===== src/rtl/ma_pkg.sv =====
// Constants and helpers shared by the multiply-accumulate stage and its result FIFO.
package ma_pkg;

   localparam int MA_DATA_W = 5;
   localparam int MA_SUM_W  = 8;

   // Add at one extra bit, then clamp to all-ones instead of wrapping.
   function automatic logic [MA_SUM_W-1:0] sat_add(input logic [MA_SUM_W-1:0]  sum,
                                                   input logic [MA_DATA_W-1:0] data);
      logic [MA_SUM_W:0] total;
      total = {1'b0, sum} + {{(MA_SUM_W + 1 - MA_DATA_W){1'b0}}, data};
      return total[MA_SUM_W] ? {MA_SUM_W{1'b1}} : total[MA_SUM_W-1:0];
   endfunction

endpackage


===== src/rtl/ma_fifo_mem.sv =====
// Storage array for the result FIFO: one write port, one combinational read port.
module ma_fifo_mem #(
   parameter int DATA_W = 5,
   parameter int DEPTH  = 4,
   parameter int AW     = $clog2(DEPTH)
) (
   input  logic              clk,
   input  logic              we,
   input  logic [AW-1:0]     waddr,
   input  logic [DATA_W-1:0] wdata,
   input  logic [AW-1:0]     raddr,
   output logic [DATA_W-1:0] rdata
);

   logic [DATA_W-1:0] mem [DEPTH];

   // Contents are deliberately not reset; the read side masks stale data.
   always_ff @(posedge clk) begin
      if (we) mem[waddr] <= wdata;
   end

   assign rdata = mem[raddr];

endmodule


===== src/rtl/ma_result_fifo.sv =====
// Result FIFO behind the multiply-accumulate stage, with a saturating running
// total and a sticky overflow flag.
module ma_result_fifo
   import ma_pkg::*;
#(
   parameter int DATA_W = MA_DATA_W,
   parameter int DEPTH  = 4,
   parameter int SUM_W  = MA_SUM_W
) (
   input  logic                       clk,
   input  logic                       rst_n,
   input  logic                       in_valid,
   input  logic [DATA_W-1:0]          in_data,
   output logic                       in_ready,
   output logic                       out_valid,
   output logic [DATA_W-1:0]          out_data,
   input  logic                       out_ready,
   input  logic                       clr,
   output logic [$clog2(DEPTH):0]     count,
   output logic                       full,
   output logic                       empty,
   output logic                       overflow,
   output logic [SUM_W-1:0]           sum
);

   localparam int AW = $clog2(DEPTH);
   localparam int CW = AW + 1;

   logic [AW-1:0]     wr_ptr;
   logic [AW-1:0]     rd_ptr;
   logic [CW-1:0]     count_q;
   logic [DATA_W-1:0] rd_word;
   logic              wr;
   logic              rd;

   assign full      = (count_q == CW'(DEPTH));
   assign empty     = (count_q == '0);
   assign count     = count_q;

   // Handshake: a word moves on any edge where valid and ready are both high.
   // in_ready depends only on full and out_valid only on empty, so neither side
   // ever sees a combinational path from the other; a full FIFO refuses a write
   // even while it is being read.
   assign in_ready  = !full;
   assign out_valid = !empty;
   assign wr        = in_valid & in_ready;
   assign rd        = out_valid & out_ready;

   assign out_data  = empty ? '0 : rd_word;

   ma_fifo_mem #(
      .DATA_W (DATA_W),
      .DEPTH  (DEPTH),
      .AW     (AW)
   ) u_mem (
      .clk   (clk),
      .we    (wr),
      .waddr (wr_ptr),
      .wdata (in_data),
      .raddr (rd_ptr),
      .rdata (rd_word)
   );

   // Pointers wrap naturally because DEPTH is a power of two.
   always_ff @(posedge clk or negedge rst_n) begin
      if (!rst_n) begin
         wr_ptr  <= '0;
         rd_ptr  <= '0;
         count_q <= '0;
      end else begin
         if (wr) wr_ptr <= wr_ptr + AW'(1);
         if (rd) rd_ptr <= rd_ptr + AW'(1);
         case ({wr, rd})
            2'b10:   count_q <= count_q + CW'(1);
            2'b01:   count_q <= count_q - CW'(1);
            default: count_q <= count_q;
         endcase
      end
   end

   // clr takes priority over a same-cycle overflow event.
   always_ff @(posedge clk or negedge rst_n) begin
      if (!rst_n) begin
         overflow <= 1'b0;
         sum      <= '0;
      end else if (clr) begin
         overflow <= 1'b0;
         sum      <= wr ? {{(SUM_W - DATA_W){1'b0}}, in_data} : '0;
      end else begin
         if (in_valid && full) overflow <= 1'b1;
         if (wr)               sum      <= sat_add(sum, in_data);
      end
   end

endmodule


===== config.mk =====
export PLATFORM = asap7
export DESIGN_NAME = ma_result_fifo
export DESIGN_NICKNAME = d
export VERILOG_FILES = /design/src/rtl/ma_pkg.sv /design/src/rtl/ma_fifo_mem.sv /design/src/rtl/ma_result_fifo.sv
export SDC_FILE = /design/constraint.sdc
export NUM_CORES = 1
export LEC_CHECK = 0
export BUFFER_PORTS_ARGS = -buffer_cell BUFx4_ASAP7_75t_R
export CAP_MARGIN = 10
export CORE_UTILIZATION = 32
export CORNER = TC
export CTS_BUF_LIST = BUFx4_ASAP7_75t_R BUFx8_ASAP7_75t_R BUFx16f_ASAP7_75t_R
export DETAILED_ROUTE_END_ITERATION = 10
export PLACE_DENSITY = 0.61
export SLEW_MARGIN = 20
export SYNTH_ARGS = -nofsm -noshare
export SYNTH_HDL_FRONTEND = slang
export SYNTH_HIERARCHICAL = 1
export SYNTH_MINIMUM_KEEP_SIZE = 0
export SYNTH_SLANG_ARGS = --single-unit

===== constraint.sdc =====
# times in ps, capacitances in fF
create_clock -name clk -period 330 [get_ports clk]
set_input_delay 33 -clock clk [delete_from_list [all_inputs] [get_ports clk]]
set_output_delay 33 -clock clk [all_outputs]
set_load 2 [all_outputs]

Word-level counts from Yosys, hierarchy flattened. Memories as Yosys holds them, arrays and structs flattened. Cells that the tools add are included.

Flip-flop bits (word level): 16. Memory bits (writable): 20. Input bits: 10. Output and inout port bits: 21. Logic and storage cells: 33. Memories: 1.

Memory list: u_mem.mem (depth 4, bits a word 5, rd ports 1, clocked after memory_dff 0, write ports 1, RTL line ma_fifo_mem.sv:15) `logic [DATA_W-1:0] mem [DEPTH];`.

Add/sub/neg operators: 5. Eq/ne operators: 3. Mux-type cells: 10. Bitwise logic cells: 2. Reduce and logical (&&, ||, !) cells: 7.

Operators by type and width (count): $mux 8 (3); $mux 5 (2); $add 8x5->9 (1); $pmux 3 s2 (1); $reduce_bool 2->1 (3); $add 2x1->2 const B (2); $mux 1 (4); $add 3x1->3 const B (1); $eq 3x3->1 const B (1); $logic_not 3->1 (1); $sub 3x1->3 const B (1); $and 1x1->1 (2); $eq 2x1->1 const B (1); $eq 2x2->1 const B (1); $logic_not 1->1 (2); $logic_and 1x1->1 (1).

Longest topological paths before layout.
Word-level depth: 5. Mapped depth: 12. Gate-level depth less buffers: 8.

Modules after synthesis. The synthesis kept the hierarchy.

By module, submodules not included: ma_result_fifo (instances 1, cells an instance 134, area each 17.890 µm², sequential area each 6.065 µm²); ma_fifo_mem (instances 1, cells an instance 116, area each 14.522 µm², sequential area each 5.832 µm²).

Worst setup path after synthesis. OpenSTA, ideal clock, no wires.

Kind: register -> register. Start: register count_q[2], in the netlist count[2]. End: memory u_mem.mem[3][0]. Setup time: 16.9 ps. Arrival time: 290.6 ps. Required time: 313.1 ps. Setup slack: 22.5 ps. Stages on the path, launching flop included: 13. Buffers on the path: 4. Clock period less this slack: 307.5 ps. Cells stage by stage: DFFASRHQNx1 > INVx4 > AND3x1 > BUFx6f > INVx8 > NAND2x2 > INVx4 > BUFx12f > BUFx6f > AND3x4 > BUFx12f > NOR2x1 > AO21x2.

Longest elaborated chain between the ends: 5.

Ends and longest elaborated chain: start: declaration (RTL line ma_result_fifo.sv:31) `logic [CW-1:0] count_q;`; start signal: assignment (RTL line ma_result_fifo.sv:74) `2'b10: count_q <= count_q + CW'(1);`; start signal: assignment (RTL line ma_result_fifo.sv:75) `2'b01: count_q <= count_q - CW'(1);`; start signal: assignment (RTL line ma_result_fifo.sv:76) `default: count_q <= count_q;`; $eq 3x3->1 (RTL line ma_result_fifo.sv:36) `assign full = (count_q == CW'(DEPTH));`; net full (RTL line ma_result_fifo.sv:20) `output logic full,`; $logic_not 1->1 (RTL line ma_result_fifo.sv:44) `assign in_ready = !full;`; net in_ready (RTL line ma_result_fifo.sv:14) `output logic in_ready,`; $and 1x1->1 (RTL line ma_result_fifo.sv:46) `assign wr = in_valid & in_ready;`; net wr (RTL line ma_result_fifo.sv:33) `logic wr;`; $mux 1 (RTL line ma_fifo_mem.sv:19) `if (we) mem[waddr] <= wdata;`; $mux 1 (not written as such) (RTL line ma_fifo_mem.sv:19); end: declaration (RTL line ma_fifo_mem.sv:15).

The timed path passes the listed nets, and every way through them passes these cells.

Worst setup path after layout.
Start: register rd_ptr[1]. End: output port out_data[1].

Longest elaborated chain between the ends: 2.

Ends and longest elaborated chain: start: declaration (RTL line ma_result_fifo.sv:30) `logic [AW-1:0] rd_ptr;`; start signal: assignment (RTL line ma_result_fifo.sv:72) `if (rd) rd_ptr <= rd_ptr + AW'(1);`; $mem_v2 4x5; net rd_word[1] (RTL line ma_result_fifo.sv:32) `logic [DATA_W-1:0] rd_word;`; $mux 5 (RTL line ma_result_fifo.sv:49) `assign out_data = empty ? '0 : rd_word;`; end: declaration (RTL line ma_result_fifo.sv:16) `output logic [DATA_W-1:0] out_data,`.

The timed path passes the listed nets, and every way through them passes these cells.

==> out/summary.txt <==
startpoint type of the worst setup path - flip-flop
post-synthesis share of cell area spent on xor and xnor gates - 4.453%
Period Utilization, post-route - 97.09%
largest cells by area after synthesis - DFFASRHQNx1_ASAP7_75t_R (19%), DFFHQNx1_ASAP7_75t_R (18%), OA21x2_ASAP7_75t_R (5.7%), AO21x1_ASAP7_75t_R (5.1%), NAND2x1_ASAP7_75t_R (5.1%)
Via Count - 2331
worst hold-check path type - primary input to flip-flop
number of pins exceeding their max-slew limit in the final report - 0
# setup viols final - 0
maximum fanout along the worst path - 20
# DRC - 0
starting density of the core - 33.38%
sw power - 273.1 µW
count of TritonRoute iterations in the first routing pass - 3
number of buffers between clock root and the deepest sink - 2
Die Span X - 12.06 µm
clock transition time at the flip-flop clock pins of the worst setup and hold paths - 22 ps
gr ovfl total - 0
number of nets still failing antenna checks after routing - 0
Die ar. - 145.5 µm²
nets - 310
Hold Path Origin - clr
Setup TNS Final - 0 ps
endpoint required time on the critical path - 297 ps
total number of clock tree sinks - 36
flops & latches, synth - 36
type of the worst setup path - flip-flop to primary output
clock latency on the worst-skew pair - 55 ps
M2 Wirelength - 256 µm
total M4 wirelength after detailed routing - 31 µm
crit path capture type - primary output
worst slew slack as a fraction of its limit - 62.25%
commonest non-fill, non-tap cell in the layout - INVx1_ASAP7_75t_R
synthesized-area fraction occupied by and/or/nand/nor cells - 22.67%
wire length of the first global-routing pass - 1012 µm
Vert. Die Dim - 12.06 µm
number of cell rows - 36
result of the run - complete, no violations
post-place setup slack - 25.20 ps
internal power summed over all cells - 504.6 µW
dominant cell type by area after synthesis - DFFASRHQNx1_ASAP7_75t_R
Mapped Area - 32.41 µm²
share of layout cells above drive strength 1 - 38.67%
Clock Skew - 3.617 ps
via count of the first global-routing pass - 2198
PD cells - 20320 mW/mm²
number of max-capacitance violations reported - 0
count of input and output buffers - 30
number of buffers created by CTS - 5
number of warning messages in the yosys log - 33
M3 Routed Length - 302 µm
count of routing violations after the opening detailed-route iteration - 48
startpoint of the lowest-slack register-to-register path - sum[0]
synthesized-area fraction occupied by adder cells - 1.439%
relative contribution of combinational cells to total power - 55.3%
static power due to leakage - 0.02894 µW
final antenna diode count - 0
Layout Area Growth over Synthesis - 18.08%
CTS tree - built
Routability Congestion - 0.5239
minimum clock period - 320.4 ps
number of top-level pins - 31
worst endpoint data arrival time - 287 ps
HPWL reported at the end of detailed placement - 463.5 µm
clock network fraction of total power - 12.6%
mean instance size in the synthesized netlist - 0.1296 µm²
largest net degree at the start of global routing - 21
worst path setup slack after routing - 9.589 ps
slack of the worst reg-to-reg path - 21 ps
most frequent cells in the layout - INVx1_ASAP7_75t_R (37), BUFx4_ASAP7_75t_R (36), DFFHQNx1_ASAP7_75t_R (20)
Distinct cells, synth - 43
fraction of synthesized cell area taken by the top area cell type - 18.71%
per-cell via count in the routed design - 6.266
maximum level of the CTS H-tree - 2
Routed Wire Length - 613 µm
number of cell instances on the worst register-to-register path - 8
total power consumption of the routed design - 777.7 µW
average detailed-routed wire length per instance - 1.648 µm
global-route total usage across every layer - 5.219%
worst slew pin tran - 120.8 ps
hold violation count in the final report - 0
Placeable Area - 97.10 µm²
sequential element share of the synthesized area - 36.71%
Root Buffer Master - BUFx4_ASAP7_75t_R
share of power burned in registers - 32.1%
worst r2r dst - sum[1]
f_max - 3121 MHz
timing startpoint of the critical path - rd_ptr[1]
timing endpoint of the critical path - out_data[1]
maximum vdd ir drop - 4.791 mV
switching share of power - 35.11%
largest family of logic cells by synthesized area - simple AND/OR/NAND/NOR gates
final core utilization - 39.41%
share of the synthesized area in compound gates (AO/OA/AOI/OAI) - 22.40%
gate count of the mapped netlist - 250
## worst max-delay path, cell delays in order (launching register included)
cell,delay (ps)
DFFASRHQNx1_ASAP7_75t_R,64
INVx1_ASAP7_75t_R,13
BUFx5_ASAP7_75t_R,35
NAND2x1_ASAP7_75t_R,12
OA211x2_ASAP7_75t_R,36
AO21x1_ASAP7_75t_R,23
AND2x2_ASAP7_75t_R,20
BUFx4_ASAP7_75t_R,26
## cells by family (layout without fill, tap and decap cells)
logic type,Yosys count,count (layout)
buffers and inverters,57,92
AOI/OAI and AO/OA,66,66
adders and majority gates,3,3
xor gates and xnor gates,9,9
DFF,36,36
and+or+nand+nor,78,78
other,1,16
## power groups by stage
stage | clock network, µW | logic [µW] | registers [µW]
after CTS | 100 | 429 | 250
after global placement | 0 | 425 | 255
after detailed placement | 0 | 426 | 255
final | 98.3 | 430 | 250
after global routing | 104 | 452 | 253
after floorplan | 0 | 354 | 254
## sequential cells by signal (all words and copies together), names as in the netlist
name and count:
wr_ptr 2, sum 8, count 3, u_mem/mem 20, rd_ptr 2, overflow 1
## metrics by stage
stage                     hold slack (ps)  std cells  instance area (µm²)
after floorplan                     11.84        265                33.07
after global placement              41.42        360                36.95
after detailed placement            41.86        360                36.95
after CTS                           10.57        371                38.19
after global routing                11.43        372                38.27
final                               12.20        372                38.27
## cell usage after synthesis (all sizes together)
cell,instances
INV,45
NOR2,7
AO32,2
AO222,1
XNOR2,9
MAJ,2
OR5,3
AOI21,1
BUF,12
DFFASRHQN,16
OA222,1
AO21,24
AO31,1
OA21,18
OAI21,3
TIEHI,1
FA,1
DFFHQN,20
AND3,11
OR3,13
OR4,6
NAND2,20
NOR3,1
OA211,10
AOI221,1
AO22,1
AND4,6
AOI211,1
AND2,11
AO221,1
AOI22,1
## layer usage
layer	GRT usage (%)	part of all wire, %
M7	0	0
M6	0	0
M5	1.852	3.6
M4	1.548	5.1
M3	10.39	49
M2	11.69	42
## worst min-delay path by stage
stage,end,slack (ps),depth (start not counted)
finish,sum[7],12,3
floorplan,count[0],12,0
detailed placement,sum[7],42,1
global placement,sum[7],41,1
CTS,sum[7],11,3
global route,sum[7],11,3
## layout make-up
cell class,count,area [µm²]
Clock buffer,7,0.9331
Inverter,45,2.231
Timing Repair Buffer,39,3.835
Clock inverter,1,0.05832
Tap cell,72,2.100
Tie cell,16,0.6998
Multi-Input combinational cell,156,16.52
Sequential cell,36,11.90
Fill cell,506,58.83
## what timing repair did
item,CTS,global route
setup buffers,0,1
gates resized for setup,1,1
gates cloned,0,0
hold buffers,3,0
endpoints found under the setup margin,1,5
hold endpoints to repair,18,0
(Power assumes the default switching activity.)
